`src/rtl/mem_access_ctrl.sv`:
```
// Memory access controller: turns CPU load/store requests into word-wide
// memory port transactions, stalling the pipeline, aligning/extending load
// data and reporting misaligned, illegal and timed-out accesses.
module mem_access_ctrl #(
    parameter int unsigned MAX_WAIT = 15
) (
    input  logic        clk,
    input  logic        rst,
    input  logic        memRead,
    input  logic        memWrite,
    input  logic [1:0]  memDataSize,
    input  logic        memBitExtend,
    input  logic [31:0] addr,
    input  logic [31:0] wdata,
    output logic        stall,
    output logic [31:0] rdata,
    output logic        fault,
    output logic [1:0]  fault_code,
    output logic        mem_en,
    output logic        mem_we,
    output logic [3:0]  mem_byteen,
    output logic [31:0] mem_addr,
    output logic [31:0] mem_wdata,
    input  logic [31:0] mem_rdata,
    input  logic        mem_ready
);

    localparam int unsigned CNT_W = (MAX_WAIT < 2) ? 1 : $clog2(MAX_WAIT + 1);

    localparam logic [1:0] SIZE_WORD = 2'd0;
    localparam logic [1:0] SIZE_HALF = 2'd1;
    localparam logic [1:0] SIZE_BYTE = 2'd2;

    localparam logic [1:0] CODE_MISALIGNED = 2'd1;
    localparam logic [1:0] CODE_TIMEOUT    = 2'd2;
    localparam logic [1:0] CODE_ILLEGAL    = 2'd3;

    typedef enum logic [1:0] {
        IDLE   = 2'd0,
        ACCESS = 2'd1,
        DONE   = 2'd2,
        FAULT  = 2'd3
    } stateT;

    stateT            state;
    logic [CNT_W-1:0] waitCnt;
    logic [CNT_W-1:0] waitCntNext;
    logic [1:0]       sizeQ;
    logic             extQ;
    logic [1:0]       offQ;

    logic             request;
    logic             illegal;
    logic             misaligned;
    logic [3:0]       byteenNext;
    logic [31:0]      wdataNext;
    logic [31:0]      shifted;
    logic [31:0]      loadValue;

    // Request classification from the live CPU inputs (only used in IDLE)
    assign request    = memRead | memWrite;
    assign illegal    = (memRead & memWrite) | (memDataSize == 2'd3);
    assign misaligned = ((memDataSize == SIZE_WORD) && (addr[1:0] != 2'b00)) ||
                        ((memDataSize == SIZE_HALF) && addr[0]);

    // Pipeline hold: raised in the request cycle itself and for the whole access
    assign stall = ((state == IDLE) && request) || (state == ACCESS);

    assign waitCntNext = waitCnt + CNT_W'(1);

    // Lane enables and replicated store data for the accepted request
    always_comb begin
        byteenNext = 4'b0000;
        wdataNext  = wdata;
        case (memDataSize)
            SIZE_WORD: begin
                byteenNext = 4'b1111;
                wdataNext  = wdata;
            end
            SIZE_HALF: begin
                byteenNext = addr[1] ? 4'b1100 : 4'b0011;
                wdataNext  = {2{wdata[15:0]}};
            end
            SIZE_BYTE: begin
                byteenNext = 4'b0001 << addr[1:0];
                wdataNext  = {4{wdata[7:0]}};
            end
            default: begin
                byteenNext = 4'b0000;
                wdataNext  = wdata;
            end
        endcase
    end

    // Right-align returned lane data and extend it to 32 bits
    always_comb begin
        shifted   = mem_rdata >> {offQ, 3'b000};
        loadValue = shifted;
        case (sizeQ)
            SIZE_HALF: loadValue = extQ ? {16'h0000, shifted[15:0]}
                                        : {{16{shifted[15]}}, shifted[15:0]};
            SIZE_BYTE: loadValue = extQ ? {24'h000000, shifted[7:0]}
                                        : {{24{shifted[7]}}, shifted[7:0]};
            default:   loadValue = shifted;
        endcase
    end

    // Access FSM with registered memory-port, result and fault outputs
    always_ff @(posedge clk or posedge rst) begin
        if (rst) begin
            state      <= IDLE;
            waitCnt    <= '0;
            sizeQ      <= 2'd0;
            extQ       <= 1'b0;
            offQ       <= 2'd0;
            mem_en     <= 1'b0;
            mem_we     <= 1'b0;
            mem_byteen <= 4'b0000;
            mem_addr   <= 32'h0000_0000;
            mem_wdata  <= 32'h0000_0000;
            rdata      <= 32'h0000_0000;
            fault      <= 1'b0;
            fault_code <= 2'd0;
        end else begin
            fault <= 1'b0;
            case (state)
                IDLE: begin
                    if (request) begin
                        if (illegal) begin
                            fault_code <= CODE_ILLEGAL;
                            fault      <= 1'b1;
                            state      <= FAULT;
                        end else if (misaligned) begin
                            fault_code <= CODE_MISALIGNED;
                            fault      <= 1'b1;
                            state      <= FAULT;
                        end else begin
                            mem_en     <= 1'b1;
                            mem_we     <= memWrite;
                            mem_byteen <= byteenNext;
                            mem_addr   <= {addr[31:2], 2'b00};
                            mem_wdata  <= wdataNext;
                            sizeQ      <= memDataSize;
                            extQ       <= memBitExtend;
                            offQ       <= addr[1:0];
                            waitCnt    <= '0;
                            state      <= ACCESS;
                        end
                    end
                end
                ACCESS: begin
                    if (mem_ready) begin
                        if (!mem_we) begin
                            rdata <= loadValue;
                        end
                        mem_en <= 1'b0;
                        mem_we <= 1'b0;
                        state  <= DONE;
                    end else begin
                        waitCnt <= waitCntNext;
                        if (waitCntNext == CNT_W'(MAX_WAIT)) begin
                            fault_code <= CODE_TIMEOUT;
                            fault      <= 1'b1;
                            mem_en     <= 1'b0;
                            mem_we     <= 1'b0;
                            state      <= FAULT;
                        end
                    end
                end
                DONE: begin
                    state <= IDLE;
                end
                FAULT: begin
                    state <= IDLE;
                end
                default: begin
                    state <= IDLE;
                end
            endcase
        end
    end

endmodule

```
`config.mk`:
```
export PLATFORM = ihp-sg13g2
export DESIGN_NAME = mem_access_ctrl
export DESIGN_NICKNAME = d
export VERILOG_FILES = /design/src/rtl/mem_access_ctrl.sv
export SDC_FILE = /design/constraint.sdc
export NUM_CORES = 1
export LEC_CHECK = 0
export ABC_AREA = 1
export ABC_CLOCK_PERIOD_IN_PS = 5600
export BUFFER_PORTS_ARGS = -buffer_cell sg13g2_buf_2
export CORE_ASPECT_RATIO = 0.6
export CORE_MARGIN = 17
export CORE_UTILIZATION = 56
export CTS_CLUSTER_DIAMETER = 200
export DETAILED_ROUTE_END_ITERATION = 6
export MAX_ROUTING_LAYER = Metal4
export PLACE_DENSITY_LB_ADDON = 0.08
export RECOVER_POWER = 100
export SYNTH_ARGS = -nofsm -noshare
export SYNTH_HDL_FRONTEND = slang
export SYNTH_SLANG_ARGS = --single-unit
```
`constraint.sdc`:
```
create_clock -name clk -period 5.6 [get_ports clk]
set_input_delay 0 -clock clk [delete_from_list [all_inputs] [get_ports clk]]
set_output_delay 0 -clock clk [all_outputs]
set_load 0.1 [all_outputs]
```
* Word level (Yosys, flattened, before mapping) *
Cells that the tools add are included.

word-level totals
  bits in registers = 114
  word-level logic and storage cells = 93

operators by class
  bitwise operators = 6
  muxes and demuxes = 39
  equal/unequal tests = 16
  reductions and logical operators = 16
  add/sub/neg operators = 1
  shift operators = 2

operator list
  operator             number
  $pmux 32 s2          2
  $mux 32              2
  $shr 32x5->32        1
  $mux 2               10
  $mux 4               5
  $reduce_and 5->1     3
  $mux 1               13
  $pmux 4 s3           1
  $eq 2x2->1 const B   5
  $ne 2x2->1 const B   4
  $pmux 4 s2           1
  $eq 2x1->1 const B   3
  $pmux 1 s2           3
  $pmux 2 s3           1
  $add 4x1->4 const B  1
  $eq 4x4->1 const B   1
  $logic_not 2->1      2
  $pmux 2 s2           1
  $reduce_and 4->1     1
  $reduce_bool 2->1    2
  $shl 1x2->4 const A  1
  $logic_and 1x1->1    3
  $ne 3x2->1 const B   1
  $ne 3x3->1 const B   1
  other kinds (8)      12

* Logic depth before layout (Yosys ltp) *
Gate-level depths: netlist of run 1.

  depth after elaboration = 7
  mapped depth = 10
  depth with buffers taken out = 9

* Worst setup path before layout of run 1 *
No wires, ideal clock.

  kind = reg-to-reg
  start point = register state[1]
  end point = register waitCnt[3]
  data arrival time = 1137 ps
  setup slack = 4339 ps
  cell stages (with the launch flop) = 8
  required time = 5476 ps
  setup time = 124 ps
  clock period less this slack = 1261 ps
  cells stage by stage = dfrbpq_1 -> nor2_2 -> nand3_1 -> nor2b_1 -> buf_1 -> nand3_1 -> nand2_1 -> nand2_1

on the way
  cells in the longest elaborated chain, start to end = 3
  elaborated cells on any way between the ends = 9

ends and longest elaborated chain
  element                                                           RTL line  text
  start, declared                                                   45        stateT state;
  start signal, assigned                                            111       state <= IDLE;
  start signal, assigned                                            132       state <= FAULT;
  start signal, assigned                                            136       state <= FAULT;
  $eq 2x1->1 / $logic_not 2->1 (equally long branches)              126       case (state)
  $ne 2x2->1 (no line) / $reduce_bool 2->1 (equally long branches)  -
  $reduce_and 5->1 (no line)                                        -
  end signal, assigned                                              160       waitCnt <= waitCntNext;
  end, declared                                                     46        logic [CNT_W-1:0] waitCnt;

Several ways; a longest one is shown, not always the timed one.
A chain may end at the register's enable or synchronous reset.

* Worst setup path after layout of run 1 *
  start point = register offQ[0]
  end point = register rdata[9]

on the way
  cells in the longest elaborated chain, start to end = 3
  elaborated cells on any way between the ends = 4

ends and longest elaborated chain
  element                     RTL line  text
  start, declared             50        logic [1:0] offQ;
  start signal, assigned      145       offQ <= addr[1:0];
  $shr 32x5->32 *             97        shifted = mem_rdata >> {offQ, 3'b000};
  $mux 32 (on tied branches)  102, 100
  $pmux 32 s2 *               99        case (sizeQ)
  end signal, assigned        154       rdata <= loadValue;
  end, declared               16        output logic [31:0] rdata,

Mark *: on every way between the ends. The rest lies on a longest branch, timed or not.

==> results of run 1 <==
-- final cells by class --
type / count / area (um^2) / share of cell area (%)
Clock buffer: 49 / 1500 / 9.66
Clock inverter: 14 / 76.2 / 0.489
Inverter: 79 / 445 / 2.85
Multi-Input combinational cell: 444 / 3810 / 24.5
Sequential cell: 114 / 5580 / 35.9
Tie cell: 2 / 14.5 / 0.0932
Timing Repair Buffer: 394 / 4140 / 26.6
-- routing by layer --
metal | track usage [%] | wire length, um | vias to the layer above
Metal1 | - | - | 3081
Metal2 | 38.5 | 16700 | 3173
Metal3 | 22.8 | 14400 | 315
Metal4 | 1.13 | 1860 | 0
Metal5 | - | 0 | -
-- cell usage in the layout, fill, tap and decap left out --
| cell | synthesis | routed |
|---|---|---|
| buf_2 | 6 | 102 |
| inv_8 | 1 | 1 |
| tielo | 1 | 2 |
| inv_1 | 75 | 91 |
| buf_1 | 16 | 171 |
| nand3b_1 | 1 | 1 |
| nand2_1 | 130 | 131 |
| nor3_1 | 4 | 4 |
| nor3_2 | 1 | 1 |
| nor2b_1 | 17 | 18 |
| buf_16 | 0 | 16 |
| mux2_1 | 15 | 15 |
| a21oi_1 | 82 | 84 |
| inv_2 | 3 | 1 |
| nor2_2 | 4 | 2 |
| nand3_1 | 5 | 5 |
| o21ai_1 | 81 | 81 |
| a22oi_1 | 6 | 6 |
| nand4_1 | 5 | 5 |
| dfrbpq_1 | 114 | 114 |
| buf_8 | 5 | 33 |
| dlygate4sd3_1 | 0 | 121 |
| nor2_1 | 81 | 83 |
| nand2b_1 | 8 | 8 |
-- metrics by stage --
stage	power [W]	setup WS, ns
after global routing	0.00535	3.27
after CTS	0.00517	3.46
after global placement	0.00382	4.06
after detailed placement	0.00386	3.99
final	0.00518	3.33
after floorplan	0.00340	3.44
-- worst max-delay path: stages (launching register included) --
cell and delay (ns):
dfrbpq_1 0.26, buf_1 0.23, buf_1 0.23, buf_1 0.25, mux2_1 0.21, dlygate4sd3_1 0.38
o21ai_1 0.08, dlygate4sd3_1 0.39, a21oi_1 0.08
-- kinds of logic (layout without fill, tap and decap cells) --
kind of cell | Yosys count | in the layout
buffers and inverters | 118 | 536
AOI/OAI and AO/OA | 171 | 171
and+or+nand+nor | 258 | 258
muxes | 15 | 15
other | 1 | 2
DFF | 114 | 114
-- worst paths after layout --
kind / from / end / slack [ns] / cells past startpoint
max: offQ[0]$_DFFE_PP0P_ / rdata[9]$_DFFE_PP0P_ / 3.33 / 8
min: mem_rdata[21] / rdata[13]$_DFFE_PP0P_ / 0.03 / 4
max reg2reg: offQ[0]$_DFFE_PP0P_ / rdata[9]$_DFFE_PP0P_ / 3.33 / 8
min reg2reg: mem_wdata[28]$_DFFE_PP0P_ / mem_wdata[28]$_DFFE_PP0P_ / 0.29 / 2
max in group asynchronous: rst / fault$_DFF_PP0_ / 3.89 / 9
min in group asynchronous: rst / mem_addr[10]$_DFFE_PP0P_ / 0.30 / 3
-- sequential cells by signal, indices dropped and copies added (netlist names) --
signal      flops
mem_en          1
offQ            2
mem_we          1
rdata          32
fault_code      2
mem_addr       30
state           2
sizeQ           2
fault           1
extQ            1
mem_byteen      4
waitCnt         4
mem_wdata      32
-- power groups by stage --
stage | registers (W) | logic, W | clock network (W)
2_1_floorplan | 0.00287 | 0.000532 | 0
3_3_place_gp | 0.00176 | 0.00206 | 0
3_5_place_dp | 0.00177 | 0.00209 | 0
4_1_cts | 0.00177 | 0.00222 | 0.00119
5_1_grt | 0.00180 | 0.00230 | 0.00124
6_report | 0.00178 | 0.00220 | 0.00120
==> results by group, run 1 <==
Status
  • Status: complete, but fails checks
  • Failing checks: max-fanout violations

Synthesis
  • Warnings, synthesis: 1
  • List of most frequent post-synthesis cells: 130 x nand2_1, 114 x dfrbpq_1, 82 x a21oi_1
  • Synth area leader: dfrbpq_1
  • Synth cell types: 26
  • Number of synthesized register bits: 114
  • Main combinational cell family by area after synthesis: simple AND/OR/NAND/NOR gates
  • Xor/xnor cell area share of the yosys netlist: 0%
  • Post-synth top flop: dfrbpq_1
  • Top cell type's share of synthesized area: 54.0%
  • Post-synthesis mux area share: between 2 and 3%
  • Simple-gate portion of the synthesized area: 19.3%
  • Sequential-to-total area share from yosys stat: 54.0%
  • Synth area leaders: dfrbpq_1 54%, nand2_1 9.1%, a21oi_1 7.2%
  • Syn avg cell area: between 15 and 20 um^2
  • Mapped cell area: roughly 10,000 um^2
  • Fraction of the mapped netlist area in compound gates: 15.2%
  • Post-Synthesis Cells: 677
  • Most common cell in the netlist: nand2_1

STA
  • Final hold vios: 0
  • Setup TNS: 0 ns
  • Unrepaired setup endpoints after global routing: false
  • Fmax: 0.441 GHz
  • Slew Limit Fails: 0
  • Max_slew headroom: 79.2%
  • Max-fanout violation count: 1
  • Final setup viols: 0
  • Worst Skew: 0.00808 ns
  • Final Critical Period: ~2.3 ns
  • Measured slew at the worst slew-check pin: 0.521 ns
  • Final Cycle Share: 40.5%
  • Hold Slack: approximately 0.032 ns

CTS
  • Post_cts resized: 0
  • CTS sink count: 114
  • Number of buffers created by CTS: between 40 and 50
  • Later-pin clock latency in the skew report: around 0.37 ns
  • Hold-fix buffers, CTS: 121
  • TritonCTS clock tree: built
  • H-Tree Depth: 5
  • Root Driver: buf_8
  • Setup bufs post-CTS: 0
  • Clock-pin slew on the worst setup and hold paths: 0.02 ns
  • Max clock buf depth: 3

Pwr
  • Sequential Power Share: 34.3%
  • Pwr dens: about 330 nW/um^2
  • Sw Ratio: 43.5%
  • Sw Pwr: 0.00226 W
  • Leakage dissipation: between 200 and 300 nW
  • Combinational power share: 42.5%
  • Pint: 0.00292 W
  • Clock share of power: 23.2%
  • VDD IR max: 4.38 mV

Cells and area
  • # diodes: 0
  • Core Util, Final: 87.4%
  • Layout area overhead: 50.7%
  • Fillers: between 600 and 700
  • Post-route cell area: 15,600 um^2
  • Nets: 1,188
  • Finished Layout Cells: 1,096
  • Share of post-route cells with drive strength above 1: 14.2%

Place
  • Placed instance count: a little over 900
  • Placed instance area: 12,200 um^2
  • Dpl hpwl: 20,500 um
  • Routability cong.: 0.758
  • Port-buffer cells: 207

Floorplanning
  • Num rows: 27
  • Initial Utilization: 58.0%
  • Die width: 209 um
  • I/O Pins: 210
  • Core area: 17,800 um^2
  • Die boundary height: ~140 um
  • Die area: 29,200 um^2
  • N_taps: 0

Setup path
  • Crit path arrival time: about 2.5 ns
  • WP data required: between 5 and 6 ns
  • CP max FO: 8
  • CP Launch Type: register
  • Setup CP Type: register to register
  • Critical path capture point type: register

Hold path
  • Min-Delay Path Class: input pin to register

Routing
  • Initial DRC count: 537
  • Vias per cell: 5.99
  • First-pass iteration count of the detailed router: 5
  • Final wirelength: between 30,000 and 40,000 um
  • Routed len/inst: about 30 um
  • Vias post-DR: 6,569
  • DRC viols: 0
  • Routed Antenna Nets: 0

GRT
  • Gr usage total: 21.0%
  • Largest net degree at the start of global routing: 17
  • Vias in the first global route: 6,763
  • Global-route wire length before repair: slightly above 50,000 um
  • Initial antenna violation count: 0
  • Global route overflow: 0

Flow run
  • Max-cap violations: 0
No activity file was read; power rests on OpenSTA's default activity.
==> run 2, diff against run 1 <==
--- a/config.mk
+++ b/config.mk
@@ -5,12 +5,12 @@
 export SDC_FILE = /design/constraint.sdc
 export NUM_CORES = 1
 export LEC_CHECK = 0
-export ABC_AREA = 1
-export ABC_CLOCK_PERIOD_IN_PS = 5600
+export ABC_AREA = 0
+export ABC_CLOCK_PERIOD_IN_PS = 1920
 export BUFFER_PORTS_ARGS = -buffer_cell sg13g2_buf_2
 export CORE_ASPECT_RATIO = 0.6
 export CORE_MARGIN = 17
-export CORE_UTILIZATION = 56
+export CORE_UTILIZATION = 47
 export CTS_CLUSTER_DIAMETER = 200
 export DETAILED_ROUTE_END_ITERATION = 6
 export MAX_ROUTING_LAYER = Metal4
==> constraint.sdc (replaced) <==
create_clock -name clk -period 1.92 [get_ports clk]
set_input_delay 0 -clock clk [delete_from_list [all_inputs] [get_ports clk]]
set_output_delay 0 -clock clk [all_outputs]
set_load 0.1 [all_outputs]
==> results by group, run 2 <==
Status
  • Status: complete, but fails checks
  • Failing checks: max-fanout violations

Pwr
  • Leakage dissipation: 495 nW
  • Pwr dens: just under 1000 nW/um^2
  • VDD IR max: 8.11 mV

Place
  • Placed instance count: 770
  • Routability cong.: 0.744
  • Dpl hpwl: approximately 20,000 um
  • Worst slack at placement: roughly 0.45 ns
  • Port-buffer cells: 207

STA
  • Slew Limit Fails: 0
  • Fmax: 0.608 GHz
  • Hold Slack: 0.0166 ns
  • Final Critical Period: 1.64 ns
  • Worst Skew: 0.00879 ns
  • Setup ws final: 0.276 ns
  • Max-fanout violation count: 1
  • Max_slew headroom: 81.5%
  • Measured slew at the worst slew-check pin: 0.465 ns
  • Setup TNS: 0 ns
  • Final hold vios: 0
  • Final setup viols: 0
  • Final Cycle Share: 85.6%
  • Unrepaired setup endpoints after global routing: false

Synthesis
  • Synth cell types: 34
  • Mapped cell area: a little over 10,000 um^2
  • Post-Synthesis Cells: 538
  • Number of synthesized register bits: 114
  • List of most frequent post-synthesis cells: 114 x dfrbpq_1, 88 x mux2_1, 72 x nand2_1
  • Synth area leader: dfrbpq_1
  • Top cell type's share of synthesized area: 54.5%
  • Synth area leaders: dfrbpq_1 54%, mux2_1 16%, nand2_1 5.1%
  • Warnings, synthesis: 1
  • Sequential-to-total area share from yosys stat: 54.5%
  • Post-synth top flop: dfrbpq_1
  • Syn avg cell area: 19.1 um^2
  • Most common cell in the netlist: dfrbpq_1

GRT
  • Global-route wire length before repair: between 40,000 and 50,000 um
  • Largest net degree at the start of global routing: 17
  • Initial antenna violation count: 0
  • Global route overflow: 0
  • Vias in the first global route: 5,983
  • Gr usage total: between 15 and 20%

Setup path
  • Most frequent CP cell: buf_1
  • Crit path arrival time: 1.86 ns
  • Origin of the worst setup path: memDataSize[0]
  • Critical path endpoint: mem_wdata[18]$_DFFE_PP0P_
  • CP cell instances: dlygate4sd3_1 -> buf_1 -> buf_1 -> xnor2_1 -> buf_1 -> a21oi_1 -> dlygate4sd3_1 -> o21ai_1
  • Setup CP Type: input pin to register
  • WP data required: 2.13 ns
  • R2R cell count: 8
  • Critical R2R Capture: extQ$_DFFE_PP0P_
  • Slowest stage delay, CP: 0.40 ns
  • CP max FO: 8
  • CP max-delay cell: dlygate4sd3_1
  • RR Startpoint: state[1]$_DFFE_PP0P_
  • CP Launch Type: input pin
  • Critical path capture point type: register
  • Reg2reg setup slack: 0.34 ns

CTS
  • CTS sink count: roughly 110
  • Max clock buf depth: 3
  • Setup bufs post-CTS: 0
  • TritonCTS clock tree: built
  • Number of buffers created by CTS: 49
  • Root Driver: buf_8
  • H-Tree Depth: 5
  • Later-pin clock latency in the skew report: approximately 0.36 ns
  • Clock-pin slew on the worst setup and hold paths: 0.02 ns

Cells and area
  • Commonest non-fill, non-tap cell in the layout: buf_1
  • Finished Layout Cells: roughly 940
  • Regs by FF count: mem_wdata x32, rdata x32, mem_addr x30
  • Nets: 1,028
  • Most frequent cells in the layout: 169 x buf_1, 114 x dfrbpq_1, 103 x dlygate4sd3_1, 103 x buf_2, 88 x mux2_1
  • Core Util, Final: 72.9%
  • Share of post-route cells with drive strength above 1: about 17%
  • Layout area overhead: 48.2%
  • # diodes: 0

Floorplanning
  • Die width: 225 um
  • Die boundary height: 148 um
  • Initial Utilization: 49.2%
  • Num rows: 29
  • Die area: 33,300 um^2
  • Core area: ~21,000 um^2
  • I/O Pins: between 200 and 250
  • N_taps: 0

Hold path
  • Min-Delay Path Class: input pin to register

Routing
  • Routed len/inst: 29.8 um
  • Routed Antenna Nets: 0
  • DRC viols: 0
  • Vias post-DR: between 5,000 and 6,000
  • Vias per cell: around 5.8
  • Final wirelength: about 28,000 um
  • First-pass iteration count of the detailed router: 4
  • Initial DRC count: between 300 and 400

Flow run
  • Max-cap violations: 0
[run 2: kinds of logic after synthesis]
kind of cell / share of synthesized area (%)
AOI/OAI and AO/OA: 10.9
xor gates and xnor gates: 0.283
buffers and inverters: 6.04
DFF: 54.5
muxes: 15.6
other: 0.0708
and+or+nand+nor: 12.6
[run 2: layout make-up]
class,instances,area (um^2)
clock buffer,49,1500
clock inverter,14,76.2
fill,933,5650
inverter,24,132
multi-input combinational,358,4030
sequential,114,5580
tie,2,14.5
timing repair buffer,375,3840
[run 2: worst min-delay path by stage]
stage                   from                 endpoint  slack (ns)  cells past startpoint
6_report       mem_rdata[23]    rdata[23]$_DFFE_PP0P_        0.02                      4
5_1_grt        mem_rdata[23]    rdata[23]$_DFFE_PP0P_        0.01                      4
4_1_cts         mem_rdata[1]     rdata[1]$_DFFE_PP0P_       0.003                      5
3_5_place_dp         addr[7]  mem_addr[7]$_DFFE_PP0P_        0.19                      2
3_3_place_gp    memBitExtend         extQ$_DFFE_PP0P_        0.17                      3
2_1_floorplan      mem_ready     state[0]$_DFFE_PP0P_        0.08                      1
[run 2: worst max-delay path: cells and delay by family]
kind / cells / cell delay (ns)
xor gates and xnor gates: 1 / 0.31
buffers and inverters: 5 / 1.33
AOI/OAI and AO/OA: 2 / 0.21
[run 2: per-stage QoR]
stage	area, um^2	power [W]
6_report	15200	0.0147
5_1_grt	15200	0.0152
4_1_cts	15400	0.0149
3_5_place_dp	12100	0.0113
3_3_place_gp	12100	0.0112
2_1_floorplan	10300	0.0100
[run 2: report_power, final]
group          total (W)  internal, W  switching (W)
logic            0.00601      0.00138        0.00464
registers        0.00518      0.00474       0.000440
clock network    0.00347      0.00248       0.000981
total             0.0147      0.00860        0.00606
[run 2: what timing repair did]
action,in CTS,in global routing
gates resized for setup,0,0
endpoints found under the hold margin,104,0
hold buffers,103,0
[run 2: layer usage]
layer | GRT usage (%) | up-vias | wire, um
Metal1 | - | 2739 | -
Metal2 | 26.2 | 2587 | 13700
Metal3 | 18.8 | 140 | 13200
Metal4 | 0.312 | 0 | 932
Metal5 | - | - | 0
==> run 3, diff against run 2 <==
--- a/config.mk
+++ b/config.mk
@@ -6,11 +6,11 @@
 export NUM_CORES = 1
 export LEC_CHECK = 0
 export ABC_AREA = 0
-export ABC_CLOCK_PERIOD_IN_PS = 1920
+export ABC_CLOCK_PERIOD_IN_PS = 1500
 export BUFFER_PORTS_ARGS = -buffer_cell sg13g2_buf_2
 export CORE_ASPECT_RATIO = 0.6
 export CORE_MARGIN = 17
-export CORE_UTILIZATION = 47
+export CORE_UTILIZATION = 40
 export CTS_CLUSTER_DIAMETER = 200
 export DETAILED_ROUTE_END_ITERATION = 6
 export MAX_ROUTING_LAYER = Metal4
==> constraint.sdc (replaced) <==
create_clock -name clk -period 1.5 [get_ports clk]
set_input_delay 0 -clock clk [delete_from_list [all_inputs] [get_ports clk]]
set_output_delay 0 -clock clk [all_outputs]
set_load 0.1 [all_outputs]
==> results by group, run 3 (synthesis results as in run 2) <==
STA
  • Slew Limit Fails: 0
  • Setup TNS: 0 ns
  • Max_slew headroom: 81.5%
  • Final hold vios: 0
  • Final setup viols: 0
  • Measured slew at the worst slew-check pin: ~0.46 ns
  • Max-fanout violation count: 1
  • Final Critical Period: about 1.4 ns
  • Unrepaired setup endpoints after global routing: false
  • Fmax: between 0.7 and 0.8 GHz
  • Worst Skew: 0.00624 ns
  • Final Cycle Share: 94.0%

Setup path
  • Critical path capture point type: register
  • CP max FO: 7
  • CP Launch Type: input pin
  • Reg2reg setup slack: approximately 0.09 ns
  • WP data required: 1.72 ns
  • Buf/Inv on CP: 6
  • Setup CP Type: input pin to register
  • CP max-delay cell: dlygate4sd3_1
  • CP cell instances: dlygate4sd3_1 -> buf_1 -> buf_1 -> xnor2_1 -> buf_1 -> buf_1 -> a21oi_1 -> dlygate4sd3_1 -> o21ai_1
  • RR Startpoint: offQ[0]$_DFFE_PP0P_
  • Cell family with most CP delay: buffers and inverters
  • R2R cell count: 7
  • Most frequent CP cell: buf_1
  • Critical R2R Capture: rdata[6]$_DFFE_PP0P_
  • Slowest stage delay, CP: approximately 0.38 ns
  • Crit path arrival time: 1.63 ns

Pwr
  • VDD IR max: around 16 mV
  • Pwr dens: between 1000 and 1500 nW/um^2
  • Final Total Pwr: 0.0187 W
  • Leakage dissipation: around 740 nW

Routing
  • Final wirelength: 27,200 um
  • First-pass iteration count of the detailed router: 4
  • DRC viols: 0
  • Routed len/inst: 29.0 um
  • Initial DRC count: 245
  • Routed Antenna Nets: 0
  • Vias per cell: 5.74
  • Vias post-DR: 5,372

Floorplanning
  • Die boundary height: 158 um
  • Die width: 241 um
  • I/O Pins: 210
  • Num rows: 32
  • Core area: 24,900 um^2
  • Die area: between 30,000 and 40,000 um^2
  • Initial Utilization: around two fifths
  • N_taps: 0

Hold path
  • HP Start: mem_rdata[2]
  • Min-Delay Path Class: input pin to register
  • Hold Path Cell Cnt: 5
  • Hold path endpoint: rdata[2]$_DFFE_PP0P_

CTS
  • Later-pin clock latency in the skew report: 0.36 ns
  • Number of buffers created by CTS: 49
  • Max clock buf depth: 3
  • Clock-pin slew on the worst setup and hold paths: about 0.02 ns
  • H-Tree Depth: 5
  • Root Driver: buf_8
  • CTS sink count: 114
  • TritonCTS clock tree: built

Cells and area
  • Share of post-route cells with drive strength above 1: 17.2%
  • # diodes: 0
  • Nets: 1,028
  • Fillers: roughly 1,300
  • Regs by FF count: mem_wdata x32, rdata x32, mem_addr x30
  • Commonest non-fill, non-tap cell in the layout: buf_1
  • Layout area overhead: 48.6%
  • Most frequent cells in the layout: 168 x buf_1, 114 x dfrbpq_1, 102 x buf_2

GRT
  • Global-route wire length before repair: around 41,000 um
  • Largest net degree at the start of global routing: 17
  • Initial antenna violation count: 0
  • Global route overflow: 0
  • Gr usage total: 13.2%
  • Vias in the first global route: ~5,900

Flow run
  • Max-cap violations: 0

Status
  • Failing checks: max-fanout violations
  • Status: complete, but fails checks

Place
  • Routability cong.: approximately 0.73
  • Dpl hpwl: 20,200 um
  • Port-buffer cells: just over 200
-- run 3: layer usage --
metal / global-route usage [%] / share of wire [%] / up-vias / wire length [um]
Metal4: 0.192 / 2.5 / 0 / 688
Metal5: - / 0 / - / 0
Metal2: 23.2 / 53 / 2514 / 14300
Metal3: 15.4 / 45 / 117 / 12200
Metal1: - / - / 2741 / -
-- run 3: how the worst max path moves through the flow --
stage / cells past startpoint / slack (ns) / endpoint / startpoint
floorplan: 6 / 0.05 / mem_we$_DFFE_PP0P_ / state[0]$_DFFE_PP0P_
global placement: 6 / 0.15 / mem_addr[10]$_DFFE_PP0P_ / state[1]$_DFFE_PP0P_
detailed placement: 6 / 0.08 / mem_addr[11]$_DFFE_PP0P_ / state[1]$_DFFE_PP0P_
CTS: 8 / 0.03 / mem_wdata[23]$_DFFE_PP0P_ / memDataSize[1]
global route: 7 / 0.008 / rdata[21]$_DFFE_PP0P_ / state[0]$_DFFE_PP0P_
finish: 9 / 0.09 / mem_wdata[23]$_DFFE_PP0P_ / memDataSize[1]
-- run 3: timing repair --
action	in CTS	in global routing
hold buffers	99	0
setup endpoints to repair	0	7
gates resized for setup	0	1
hold endpoints to repair	103	0
setup buffers	0	3
-- run 3: layout make-up --
type / count / area [um^2] / share of cell area [%]
flip-flops and latches: 114 / 5580 / 36.7
clock inverters: 14 / 76.2 / 0.500
clock buffers: 49 / 1500 / 9.87
inverters: 24 / 131 / 0.858
multi-input cells: 358 / 4040 / 26.5
tie cells: 2 / 14.5 / 0.0953
repair buffers: 375 / 3880 / 25.5
-- run 3: power breakdown --
group / internal (W) / switching [W]
clock: 0.00318 / 0.00124
sequential: 0.00606 / 0.000553
combinational: 0.00177 / 0.00592
-- run 3: worst reg2reg max path, stage delays in order, from the launching register on --
cell           delay [ns]
dfrbpq_1             0.25
buf_1                0.19
buf_1                0.17
nor2b_1              0.06
a21oi_1              0.06
dlygate4sd3_1        0.38
o21ai_1              0.06
mux2_1               0.12
-- run 3: per-stage QoR --
| step | setup WS [ns] | instances | cell area, um^2 | util [%] | hold slack [ns] |
|---|---|---|---|---|---|
| floorplan | 0.0470 | 539 | 10300 | - | 0.0779 |
| global placement | 0.147 | 771 | 12300 | 49.3 | 0.173 |
| detailed placement | 0.0796 | 771 | 12300 | 49.3 | 0.178 |
| CTS | 0.0311 | 933 | 15500 | 62.1 | 0.00154 |
| global route | 0.00836 | 936 | 15200 | 61.2 | 0.0118 |
| finish | 0.0893 | 936 | 15200 | 61.2 | 0.0199 |
